**config.mk**
```make
export PLATFORM = asap7
export DESIGN_NAME = controle_varredura_matriz
export DESIGN_NICKNAME = d
export VERILOG_FILES = /design/src/rtl/controle_varredura_matriz.sv
export SDC_FILE = /design/constraint.sdc
export NUM_CORES = 1
export LEC_CHECK = 0
export BUFFER_PORTS_ARGS = -buffer_cell BUFx2_ASAP7_75t_R
export CORE_ASPECT_RATIO = 0.7
export CORE_MARGIN = 2
export CORE_UTILIZATION = 44
export CORNER = BC
export DETAILED_ROUTE_END_ITERATION = 8
export PLACE_DENSITY = 0.68
export SYNTH_ARGS = -nofsm -noshare
export SYNTH_HDL_FRONTEND = slang
export SYNTH_SLANG_ARGS = --single-unit
```
**constraint.sdc**
```tcl
# times in ps, capacitances in fF
create_clock -name clock -period 180 [get_ports clock]
set_input_delay 0 -clock clock [delete_from_list [all_inputs] [get_ports clock]]
set_output_delay 0 -clock clock [all_outputs]
set_load 5 [all_outputs]
```
**src/rtl/controle_varredura_matriz.sv**
```systemverilog
// controle_varredura_matriz: row-scan controller for a 5-column LED matrix.
// It steps the row index `contador` once per DIV_ROW clock cycles and drives
// it into the frame decoders. The decoder columns and an active-low one-hot
// row pattern are registered out to the matrix. Frames rotate through
// 0..FRAMES-1, and each frame stays up for DWELL complete scans.
//
// Optional feature: define MATRIZ_BLANK_EN to add a 2-cycle dark BLANK state
// after every row step (anti-ghosting). The row period stays DIV_ROW cycles,
// so DIV_ROW must be at least 3 when this feature is enabled.
module controle_varredura_matriz #(
  parameter int DIV_ROW = 1000,  // clock cycles per row step (>=2)
  parameter int ROWS    = 7,     // rows per frame, 1..8
  parameter int FRAMES  = 4,     // frames in rotation, 2..4
  parameter int DWELL   = 50     // complete scans per frame (>=1)
) (
  input  logic            clock,
  input  logic            reset,
  input  logic            enable,
  input  logic            hold,
  input  logic [4:0]      colunas_in,
  output logic [2:0]      contador,
  output logic [1:0]      quadro_sel,
  output logic [ROWS-1:0] linhas,
  output logic [4:0]      colunas,
  output logic            fim_quadro
);

  localparam int PRE_W = (DIV_ROW > 1) ? $clog2(DIV_ROW) : 1;
  localparam int SCN_W = (DWELL > 1) ? $clog2(DWELL) : 1;

  localparam logic [PRE_W-1:0] PRE_LAST   = PRE_W'(DIV_ROW - 1);
  localparam logic [2:0]       ROW_LAST   = 3'(ROWS - 1);
  localparam logic [1:0]       FRAME_LAST = 2'(FRAMES - 1);
  localparam logic [SCN_W-1:0] SCAN_LAST  = SCN_W'(DWELL - 1);
  localparam logic [ROWS-1:0]  ROW_ONE    = ROWS'(1);
  localparam logic [ROWS-1:0]  ROWS_DARK  = '1;

`ifdef MATRIZ_BLANK_EN
  typedef enum logic [1:0] {
    IDLE  = 2'd0,
    SCAN  = 2'd1,
    BLANK = 2'd2
  } state_t;
`else
  typedef enum logic [1:0] {
    IDLE  = 2'd0,
    SCAN  = 2'd1
  } state_t;
`endif

  state_t           state_q;
  state_t           state_d;
  logic [PRE_W-1:0] pre_q;
  logic [SCN_W-1:0] scan_q;
  logic             pre_run;
  logic             tick;
  logic [ROWS-1:0]  row_drive;

  // Next state and per-cycle scan controls.
  always_comb begin
    // NOTE: every signal driven here gets a default first, so no path can
    // leave one unassigned and turn it into a latch.
    state_d   = state_q;
    pre_run   = 1'b0;
    tick      = 1'b0;
    row_drive = ~(ROW_ONE << contador);

    case (state_q)
      IDLE: begin
        if (enable) state_d = SCAN;
      end
      SCAN: begin
        if (!enable) begin
          state_d = IDLE;
        end else begin
          pre_run = 1'b1;
          tick    = (pre_q == PRE_LAST);
`ifdef MATRIZ_BLANK_EN
          if (tick) state_d = BLANK;
`endif
        end
      end
`ifdef MATRIZ_BLANK_EN
      BLANK: begin
        // Entered with the prescaler at 0; leaving when it reads 1 gives
        // exactly two dark cycles while the row period keeps running.
        if (!enable) begin
          state_d = IDLE;
        end else begin
          pre_run = 1'b1;
          if (pre_q == PRE_W'(1)) state_d = SCAN;
        end
      end
`endif
      default: state_d = IDLE;
    endcase
  end

  // State register.
  always_ff @(posedge clock) begin
    // NOTE: sequential state uses non-blocking assignments only, so every
    // register samples the values from before the edge.
    if (reset) state_q <= IDLE;
    else       state_q <= state_d;
  end

  // Prescaler, row index, dwell count and frame rotation.
  always_ff @(posedge clock) begin
    if (reset) begin
      pre_q      <= '0;
      contador   <= '0;
      quadro_sel <= '0;
      scan_q     <= '0;
      fim_quadro <= 1'b0;
    end else begin
      fim_quadro <= 1'b0;

      if (!pre_run || pre_q == PRE_LAST) pre_q <= '0;
      else                               pre_q <= pre_q + 1'b1;

      if (tick) begin
        if (contador == ROW_LAST) begin
          contador <= '0;
          if (scan_q == SCAN_LAST && !hold) begin
            scan_q     <= '0;
            quadro_sel <= (quadro_sel == FRAME_LAST) ? 2'd0 : quadro_sel + 1'b1;
            fim_quadro <= 1'b1;
          end else if (scan_q != SCAN_LAST) begin
            // While hold is set, the count parks at the last scan, so the
            // first wrap after release advances the frame.
            scan_q <= scan_q + 1'b1;
          end
        end else begin
          contador <= contador + 1'b1;
        end
      end
    end
  end

  // Registered matrix drive. It follows the state being entered, and the
  // row pattern is built from the current contador (one cycle of latency).
  always_ff @(posedge clock) begin
    if (reset) begin
      linhas  <= ROWS_DARK;
      colunas <= '0;
    end else if (state_d == SCAN) begin
      linhas  <= row_drive;
      colunas <= colunas_in;
    end else begin
      linhas  <= ROWS_DARK;
      colunas <= '0;
    end
  end

endmodule

```
==> results.md, run 1 <==
- Layout cell share with drive strength beyond 1: 0.432
- Worst-Margin Slew: 48.6 ps
- Synth warnings: 1
- Mapped Nets: approximately 180
- Synth Register Bits: 35
- Mapped cell area: 22.3 sq um
- Clock skew: approximately 3.1 ps
- DP Wirelength: roughly 350 microns
- Worst slew margin: 0.848
- Post-DR wirelength/cell: ~1.6 microns
- Root Buffer: BUFx2
- CTS tree: built
- Drt total wl: around 460 microns
- Vias in the first global route: about 1700
- Htree depth: 2
- 1st-pass router iterations: 2
- Initial core utilization: 0.467
- Die area: around 120 sq um
- Sink Count: 35
- Failing checks: negative setup slack
- Final Hold Vio Count: 0
- PD cells: ~17000 nW/um^2
- Leakage Power: roughly 21 nW
- R2R cell count: 6
- Vias per inst: between 6 and 7
- DRC: 0
- Post-DRT Antenna Nets: 0
- Reg clk slew, reported paths: between 20 and 30 ps
- Number of buffers created by CTS: 5
- Final setup viols: 6
- Cell count after synthesis: between 150 and 200
- Min-Delay Path Depth: 5
- Total GRT Usage: 0.0476
- Seq/Total Area, Yosys: 0.458
- I/O pin total: 27
- RSZ-0062 raised after global routing: yes
- Status: complete, but fails checks
- R2R setup slack: -7 ps
- Die Span X: 12.5 microns
- Kind of critical path: reg2reg
- Crit Path Max Fanout: 7
- Total power: about 0.52 mW
- Gpl congestion: approximately 0.51
- Crit path DAT: between 200 and 250 ps
- Tmin final: roughly 190 ps
- Startpoint types: register
- Initial DRC Count: 48
- Post-route clock period utilization: 1.04
- Post-route setup slack: -7.34 ps
- Wire length of the first global-routing pass: between 700 and 800 microns
- Max Clk Rate: about 5.3 GHz
- Hold Crit Class: in2reg
- Nature of the critical path endpoint: register
- Residual overflow from global routing: 0
- Row cnt: 21
- Skew-Pair Late Insertion Delay: 39 ps
- Clock Path Buffers: 2
- Final nets: roughly 260
- Core area: 47.8 sq um
- Final core area utilization: 0.622
- Largest net degree at the start of global routing: 13
- Die H: 9.96 microns
- Antenna diode count: 0
- Area Growth Syn to Fin: 33.1%
- Max-slew violations: 0
- Syn avg cell area: 0.129 sq um
- Port bufs: 26
- Netlist cell types: 29
- Worst IR drop on VDD: between 4 and 5 mV
- Max Cap Viol: 0
- WP data required: 208 ps
- Vias: around 1800
cells in the mapped netlist:
master / instances / area (sq um)
AND5x1: 2 / 0.233
XOR2x2: 2 / 0.321
OR4x2: 2 / 0.233
AOI211x1: 1 / 0.175
BUFx6f: 1 / 0.146
OR3x1: 8 / 0.700
AND2x4: 1 / 0.146
OR2x2: 6 / 0.525
NAND2x1: 13 / 1.14
NOR3x1: 1 / 0.160
OR5x1: 4 / 0.467
AO33x2: 1 / 0.146
AOI21x1: 2 / 0.233
OR3x2: 3 / 0.306
DFFHQNx1: 35 / 10.2
OA31x2: 1 / 0.219
AO21x1: 5 / 0.437
OR4x1: 9 / 0.919
OAI21x1: 1 / 0.117
AND4x1: 3 / 0.306
XNOR2x1: 1 / 0.175
AND2x2: 4 / 0.350
OA21x2: 3 / 0.306
BUFx2: 6 / 0.437
AO32x1: 1 / 0.117
AND3x1: 19 / 1.66
AOI221x1: 1 / 0.204
INVx1: 30 / 1.31
NOR2x1: 7 / 0.612
path summary, 6_finish.rpt:
| kind | startpoint | endpoint |
|---|---|---|
| setup / recovery | pre_q[1] | scan_q[3] |
| hold / removal | hold | fim_quadro |
| setup reg to reg | pre_q[1] | scan_q[3] |
| hold reg to reg | quadro_sel[0] | quadro_sel[0] |
per-layer routing:
metal / part of all wire / wire (microns) / up-vias / global-route usage
M5: 0.020 / 9 / 0 / 0.0122
M7: 0 / 0 / - / 0
M3: 0.46 / 213 / 104 / 0.0920
M4: 0.11 / 50 / 18 / 0.0196
M1: - / - / 734 / -
M2: 0.41 / 186 / 937 / 0.107
M6: 0 / 0 / 0 / 0
cell families after synthesis:
| logic type | synth area share |
|---|---|
| AOI/OAI and AO/OA | 0.0876 |
| xor gates and xnor gates | 0.0222 |
| buffers and inverters | 0.0850 |
| DFF | 0.458 |
| and+or+nand+nor | 0.348 |
power by group:
part           total [mW]  leakage, nW  switching (mW)  internal (mW)
clock network       0.192        0.576           0.109         0.0830
registers           0.294         5.48        0.000963          0.293
logic              0.0331         14.6          0.0171         0.0160
cell type report:
cell class | instances | area (sq um)
clock buffer | 6 | 0.598
clock inverter | 2 | 0.175
fill | 231 | 18.1
inverter | 30 | 1.31
multi-input combinational | 101 | 10.2
sequential | 35 | 10.2
tap | 42 | 1.22
timing repair buffer | 76 | 5.96
sequential cells by signal, indices dropped and copies added (netlist names):
register and flops:
colunas 5, pre_q 10, fim_quadro 1, quadro_sel 2
scan_q 6, state_q 1, linhas 7, contador 3
worst max-delay path, stage by stage (launching register included):
cell	delay (ps)
DFFHQNx1	45
OR3x2	29
OR3x1	25
OR3x2	33
BUFx3	17
OA31x2	16
AOI211x1	9
placed cells by master (no fill, tap or decap):
cell type / Yosys / layout
OR4x2: 2 / 2
AND5x1: 2 / 2
AOI21x1: 2 / 2
OR2x2: 6 / 6
NOR2x1: 7 / 7
OA21x2: 3 / 3
BUFx3: 0 / 29
INVx5: 0 / 1
AND2x4: 1 / 1
BUFx12: 0 / 1
AND2x2: 4 / 4
AND4x1: 3 / 3
DFFHQNx1: 35 / 35
OR5x1: 4 / 4
NOR3x1: 1 / 1
OR4x1: 9 / 9
AO33x2: 1 / 1
XOR2x2: 2 / 2
AOI221x1: 1 / 1
AO32x1: 1 / 1
OR3x2: 3 / 3
NAND2x1: 13 / 13
AO21x2: 0 / 1
XNOR2x1: 1 / 1
OR3x1: 8 / 8
AOI211x1: 1 / 1
AO21x1: 5 / 4
BUFx2: 6 / 52
INVx1: 30 / 30
INVx3: 0 / 1
OAI21x1: 1 / 1
OA31x2: 1 / 1
AND3x1: 19 / 19
metrics by stage:
stage               instances  area [sq um]  setup TNS [ps]  hold WS [ps]  setup slack, ps
detailed placement        260          27.1           -60.6          13.0            -13.2
floorplan                 173          22.3           -82.8         0.556            -18.2
CTS                       292          29.7           -15.9          2.80            -6.69
finish                    292          29.7           -21.5          3.97            -7.34
global route              292          29.7           -49.2          2.43            -11.3
global placement          260          27.1           -30.7          12.9            -7.73
timing repair:
item                                   CTS  global route
pin swaps                                3             8
setup endpoints to repair                9             9
hold buffers                            21             0
gates resized for setup                  0             1
setup buffers                            3             0
endpoints found under the hold margin   19             0
(Power assumes the default switching activity.)
==> inputs of run 2 (changes only) <==
Settings changed: CELL_PAD_IN_SITES_DETAIL_PLACEMENT from default to 0, CELL_PAD_IN_SITES_GLOBAL_PLACEMENT from default to 1, CORE_UTILIZATION 44 to 40, PLACE_DENSITY 0.68 to default, PLACE_DENSITY_LB_ADDON from default to 0.1.
==> run 2 against run 1 <==
  * The flow still finishes with violations (negative setup slack)
  * Sequential share of layout area down 0.66 points
  * Non-clock buffer count up 6
  * Design area up 2.0%
  * Core utilization down 4.6 points
  * First-iteration DRC count down 56%
  * Sequential power about the same
  * Combinational power up 4%
  * Clock-buffer cell count unchanged
  * Global-route usage down 0.20 points
  * Clock power down 20%
  * Flip-flop and latch count unchanged
  * Maximum frequency down 1.2%
==> results.md, run 2 (synthesis results as in run 1) <==
- CTS tree: built
- PD cells: 15900 nW/um^2 (-8.9%)
- Total GRT Usage: 0.0455 (-0.00202)
- Largest net degree at the start of global routing: 12 (-1)
- Final Hold Vio Count: 0 (unchanged)
- Die H: 10.2 microns (+2.9%)
- Nature of the critical path endpoint: register
- Placed cell areas: 27.6 sq um (+1.7%)
- Post-DR wirelength/cell: 1.58 microns (+0.73%)
- Number of buffers created by CTS: 5 (unchanged)
- Critical path buffer and inverter count: 1 (unchanged)
- Antenna diode count: 0 (unchanged)
- Status: complete, but fails checks
- Final nets: 264 (+2.3%)
- Vias: 1764 (-1.6%)
- 1st-pass router iterations: 2 (unchanged)
- Area Growth Syn to Fin: 35.8%
- Max Cap Viol: 0 (unchanged)
- Vias per inst: 5.88 (-4.2%)
- WHS: 4.54 ps (+0.572 ps)
- Top reg by flops: pre_q
- Worst path cell trace: OR3x2 > OR3x1 > OR3x2 > BUFx3 > OA31x2 > AOI211x1
- I/O pin total: 27 (unchanged)
- Residual overflow from global routing: 0 (unchanged)
- Layout cell share with drive strength beyond 1: 0.449 (+0.0172)
- Delay-heaviest family, CP: simple AND/OR/NAND/NOR gates
- Kind of critical path: reg2reg
- Worst-Margin Slew: 45.5 ps (-3.09 ps)
- Core area: 52.6 sq um (+10%)
- Startpoint types: register
- Wire length of the first global-routing pass: 770 microns (-0.52%)
- Largest register FFs: 10 (unchanged)
- Cell area after layout: 30.3 sq um (+2.0%)
- Clock Path Buffers: 2 (unchanged)
- Final setup viols: 9 (+3)
- Max-slew violations: 0 (unchanged)
- Failing checks: negative setup slack
- Tmin final: 190 ps (+2.32 ps)
- Crit Path Max Fanout: 7 (unchanged)
- Htree depth: 2 (unchanged)
- Commonest non-fill, non-tap cell in the layout: BUFx2
- Vias in the first global route: 1711 (-1.4%)
- Initial core utilization: 0.424 (-0.0430)
- RSZ-0062 raised after global routing: yes
- DRC: 0 (unchanged)
- Critical Path Most Common Cell: OR3x2
- DP Wirelength: 353 microns (+0.94%)
- Reg clk slew, reported paths: 25 ps (about the same)
- Die Span X: 12.9 microns (+3.3%)
- Crit path DAT: 217 ps (+2 ps)
- WP data required: 208 ps (about the same)
- Root Buffer: BUFx2
- Setup WS pre-CTS: -8.25 ps (+4.97 ps)
- Worst IR drop on VDD: 5.28 mV (+8.0%)
- Gpl congestion: 0.537 (+5.9%)
- Post-DRT Antenna Nets: 0 (unchanged)
- Max Clk Rate: 5.27 GHz (-1.2%)
- Drt total wl: 475 microns (+3.5%)
- Row cnt: 22 (+4.8%)
- Slowest stage delay, CP: 46 ps (+2 ps)
- Worst slew margin: 0.858 (+0.00966)
- Most frequent cells in the layout: BUFx2, DFFHQNx1, BUFx3
- Die area: 132 sq um (+6.3%)
- Regs by FF count: pre_q x10, linhas x7, scan_q x6
- Post-route clock period utilization: 1.05 (+0.0129)
- Sink Count: 35 (unchanged)
- Port bufs: 26 (unchanged)
- Initial DRC Count: 21 (-56%)
- Hold Crit Class: in2reg
- Post-route setup slack: -9.66 ps (-2.32 ps)
- Clock skew: 3.05 ps (-0.0253 ps)
- Skew-Pair Late Insertion Delay: 39 ps (about the same)
- Leakage Power: 21.8 nW (+5.4%)
- CP max-delay cell: DFFHQNx1
run 2: per-layer routing:
metal,vias up,wire [microns],share of wire,track usage
M7,-,0,0,0
M4,19,41,0.086,0.0171
M2,910,210,0.44,0.105
M1,745,-,-,-
M3,90,212,0.45,0.0867
M5,0,10,0.021,0.0128
M6,0,0,0,0
run 2: worst min-delay path, delay by kind of cell:
kind	cells	cell delay, ps
AND/OR/NAND/NOR	2	27
buffers and inverters	3	30
run 2: final timing paths:
kind                               startpoint            end  slack, ps  cells after the start
worst max-delay path                 pre_q[1]      scan_q[3]        -10                      6
worst min-delay path                     hold     fim_quadro          5                      5
worst max register to register       pre_q[1]      scan_q[3]        -10                      6
worst min register to register  quadro_sel[0]  quadro_sel[0]         49                      2
run 2: layout make-up:
type	instances	area, sq um
Fill cell	271	22.3
Inverter	30	1.31
Tap cell	44	1.28
Multi-Input combinational cell	101	10.3
Timing Repair Buffer	82	6.62
Sequential cell	35	10.2
Clock buffer	6	0.437
Clock inverter	2	0.146
run 2: stage by stage:
step	total power, mW	cells	utilization	TNS [ps]
5_1_grt	0.497	300	0.576	-82.6
6_report	0.482	300	0.576	-40.6
2_1_floorplan	0.322	173	-	-82.8
3_3_place_gp	0.331	266	0.524	-38.3
3_5_place_dp	0.331	266	0.524	-55.1
4_1_cts	0.486	297	0.568	-36.6
run 2: report_power, final:
part	total [mW]	switching [mW]	leakage [nW]	internal [mW]
clock	0.154	0.103	0.359	0.0507
sequential	0.294	0.000985	5.48	0.293
combinational	0.0343	0.0175	15.9	0.0168
total	0.482	0.122	21.8	0.360
run 2: timing repair:
item,in CTS,in global routing
setup buffers,4,2
pin swaps,10,6
endpoints found under the hold margin,18,2
resized for setup,0,3
endpoints found under the setup margin,8,12
hold buffers,19,1
==> inputs of run 3 (changes only) <==
Settings changed: ABC_AREA from default to 1, CORE_UTILIZATION 40 to 42.
==> run 3 against run 2 <==
  * Highest routed layer unchanged
  * Maximum frequency rose by 10%
  * Largest cell class unchanged
  * Critical path type unchanged
  * Core utilization shrank 2.5 points
  * Combinational power is 9.3% higher
  * The run now ends clean
  * Die area increased by 11%
  * Routed wire length rose by 2.7%
  * Clock skew up 0.14 ps
==> results.md, run 3 <==
- Status: finished, final reports clean
- NetSw: 0.126 mW (+3.6%)
- Max-slew violations: 0 (unchanged)
- Number of buffers created by CTS: 5 (unchanged)
- Setup_tns: 0 ps (+40.6 ps)
- Comb power frac: 0.063 (-0.008)
- R2R cell count: 7 (+1)
- Fillers: 334 (+23%)
- Vias per inst: 5.75 (-2.2%)
- Top layer in use: M5
- Clock skew: 3.19 ps (+0.140 ps)
- Storage cell area: 10.2 sq um (+0.43%)
- Seq/Total Area, Yosys: 0.371 (-0.0864)
- Largest net degree at the start of global routing: 12 (unchanged)
- Most frequent cell after synthesis: DFFHQNx1
- Final Hold Vio Count: 0 (unchanged)
- Delay-heaviest family, CP: simple AND/OR/NAND/NOR gates
- Antenna diode count: 0 (unchanged)
- Max Clk Rate: 5.80 GHz (+10%)
- PD cells: 17300 nW/um^2 (+8.4%)
- Netlist cell types: 32 (+10%)
- Initial DRC Count: 53 (+150%)
- Sw Share: 0.213 (-0.0394)
- Synth warnings: 1 (unchanged)
- M2 wire length: 233 microns (+11%)
- RSZ-0062 raised after global routing: no
- Top reg by flops: pre_q
- Commonest non-fill, non-tap cell in the layout: BUFx2
- Int Power: 0.466 mW (+29%)
- Stages on worst setup path: 7 (+1)
- Post-route clock period utilization: 0.958 (-0.0957)
- Cell taking the most area after synthesis: DFFHQNx1
- Sink Count: 35 (unchanged)
- Worst slew margin: 0.832 (-0.0261)
- Top cells by area, synth: DFFHQNx1, NAND2x1, NOR2x1
- Leakage Power: 21.5 nW (-1.2%)
- M3 routed WL: 194 microns (-8.5%)
- Core area: 62.3 sq um (+18%)
- Layout cell share with drive strength beyond 1: 0.472 (+0.0225)
- Seq pwr share: 0.498 (-0.112)
- R2R setup slack: 8 ps (+17 ps)
- Die Span X: 13.7 microns (+5.8%)
- Most frequent cells in the layout: BUFx2, DFFHQNx1, INVx1
- Worst path cell trace: INVx3 > AND3x1 > INVx5 > NOR3x1 > NAND3x1 > AOI21x1 > BUFx2
- Worst-Margin Slew: 53.9 ps (+8.36 ps)
- Crit Path Max Fanout: 6 (-1)
- Clock Power Share: 0.439 (+0.120)
- Yosys top cell area share: 0.371 (-0.0864)
- Tmin final: 172 ps (-17.2 ps)
- Largest register FFs: 10 (unchanged)
- Syn avg cell area: 0.137 sq um (+6.6%)
- Critical path buffer and inverter count: 3 (+2)
- Routed M4 length: 44 microns (+7.3%)
- Initial core utilization: 0.441 (+0.0174)
- Synth Register Bits: 35 (unchanged)
- Area Growth Syn to Fin: 24.7%
- R2r startpoint: contador[2]
- DP Wirelength: 388 microns (+10%)
- Mapped Nets: 209 (+15%)
- Asr flop ratio synth: 0 (unchanged)
- Die H: 10.8 microns (+5.1%)
- Total GRT Usage: 0.0432 (-0.00233)
- Setup bufs post-CTS: 0 (-4)
- Worst IR drop on VDD: 5.76 mV (+9.1%)
- CP max-delay cell: DFFHQNx1
- Port bufs: 26 (unchanged)
- Min-Delay Path Depth: 5 (unchanged)
- Post-DRT Antenna Nets: 0 (unchanged)
- Wire length of the first global-routing pass: 811 microns (+5.3%)
- Clock Path Buffers: 2 (unchanged)
- Area used by multi-input combinational logic: 15.0 sq um (+46%)
- Reg clk slew, reported paths: 24 ps (about the same)
- Post-DR wirelength/cell: 1.56 microns (-1.5%)
- Nature of the critical path endpoint: register
- Kind of critical path: reg2reg
- Crit path DAT: 204 ps (-13 ps)
- Skew-Pair Late Insertion Delay: 39 ps (about the same)
- Final core area utilization: 0.551 (-0.0251)
- 1st-pass router iterations: 2 (unchanged)
- Residual overflow from global routing: 0 (unchanged)
- Htree depth: 2 (unchanged)
- Vias: 1800 (+2.0%)
- I/O pin total: 27 (unchanged)
- Root Buffer: BUFx2
- Final nets: 273 (+3.4%)
- Die area: 147 sq um (+11%)
- WP data required: 212 ps (+4 ps)
- Min-Delay Endpoint: colunas[0]
- Hold Crit Start: colunas_in[0]
- Startpoint types: register
- Cell count after synthesis: 200 (+16%)
- CTS tree: built
- Max Cap Viol: 0 (unchanged)
- Hold Crit Class: in2reg
- DRC: 0 (unchanged)
- Regs by FF count: pre_q x10, linhas x7, scan_q x6
- Gpl congestion: 0.561 (+4.5%)
- Main synth FF type: DFFHQNx1
- Vias in the first global route: 1712 (+0.058%)
- Mapped cell area: 27.5 sq um (+23%)
- Synth top cells by count: DFFHQNx1, INVx1, NAND2x1, NOR2x1, OAI21x1
- Drt total wl: 488 microns (+2.7%)
- Slowest stage delay, CP: 46 ps (about the same)
- Final setup viols: 0 (-9)
- Critical R2R Capture: scan_q[2]
- Row cnt: 24 (+9.1%)
[run 3: cell count changes in the layout (fill, tap and decap cells not counted), sizes merged, moves of 8 or more]
cell   delta
NAND3    +10
NAND2     +8
OAI21     +8
BUF      -20
OR4       -9
OR3      -11
NOR2     +17
[run 3: area by class of cell]
type,count,area share
multi-input cells,123,0.437
flip-flops and latches,35,0.299
repair buffers,60,0.132
inverters,39,0.0587
well taps,48,0.0408
clock buffers,8,0.0323
[run 3: how the worst max path moves through the flow]
| stage | startpoint | end |
|---|---|---|
| 6_report | contador[2] | scan_q[2] |
| 2_1_floorplan | pre_q[1] | pre_q[6] |
| 5_1_grt | contador[2] | scan_q[2] |
| 3_3_place_gp | pre_q[1] | scan_q[3] |
| 4_1_cts | pre_q[0] | scan_q[2] |
| 3_5_place_dp | pre_q[1] | scan_q[5] |
[run 3: repair_timing]
item	in CTS	in global routing
hold buffers	23	0
endpoints found under the setup margin	0	5
endpoints found under the hold margin	13	0
resized for setup	0	3
[run 3: power groups by stage]
stage                     registers [mW]  clock network, mW  logic [mW]
after global routing               0.295              0.270      0.0395
final                              0.295              0.260      0.0375
after global placement             0.307                  0      0.0274
after floorplan                    0.307                  0      0.0189
after CTS                          0.295              0.263      0.0375
after detailed placement           0.307                  0      0.0277
[run 3: kinds of logic after synthesis]
family	synth area share
XOR/XNOR	0.0292
flip-flops	0.371
buffers and inverters	0.0838
AND/OR/NAND/NOR	0.409
AO/OA/AOI/OAI	0.107
[run 3: worst register-to-register path: cells and delay by family, from the launching register on]
kind,cells,stage delay [ps]
AND/OR/NAND/NOR,3,73
buffers and inverters,3,38
flip-flops,1,46
AO/OA/AOI/OAI,1,10
[run 3: routing by layer]
layer | up-vias | GRT usage
M7 | - | 0
M6 | 0 | 0
M5 | 0 | 0.0140
M4 | 15 | 0.0200
M3 | 64 | 0.0695
M2 | 954 | 0.109
M1 | 767 | -
[run 3: per-stage QoR]
stage | setup slack, ps | power [mW] | std cells | hold slack, ps | cell area [sq um]
2_1_floorplan | 9.77 | 0.325 | 200 | 0.00838 | 27.5
3_3_place_gp | 7.74 | 0.334 | 282 | 12.8 | 31.5
3_5_place_dp | 5.10 | 0.334 | 282 | 13.1 | 31.5
4_1_cts | 3.17 | 0.595 | 313 | 4.39 | 34.2
5_1_grt | 1.27 | 0.605 | 313 | 4.61 | 34.3
6_report | 7.57 | 0.592 | 313 | 6.09 | 34.3
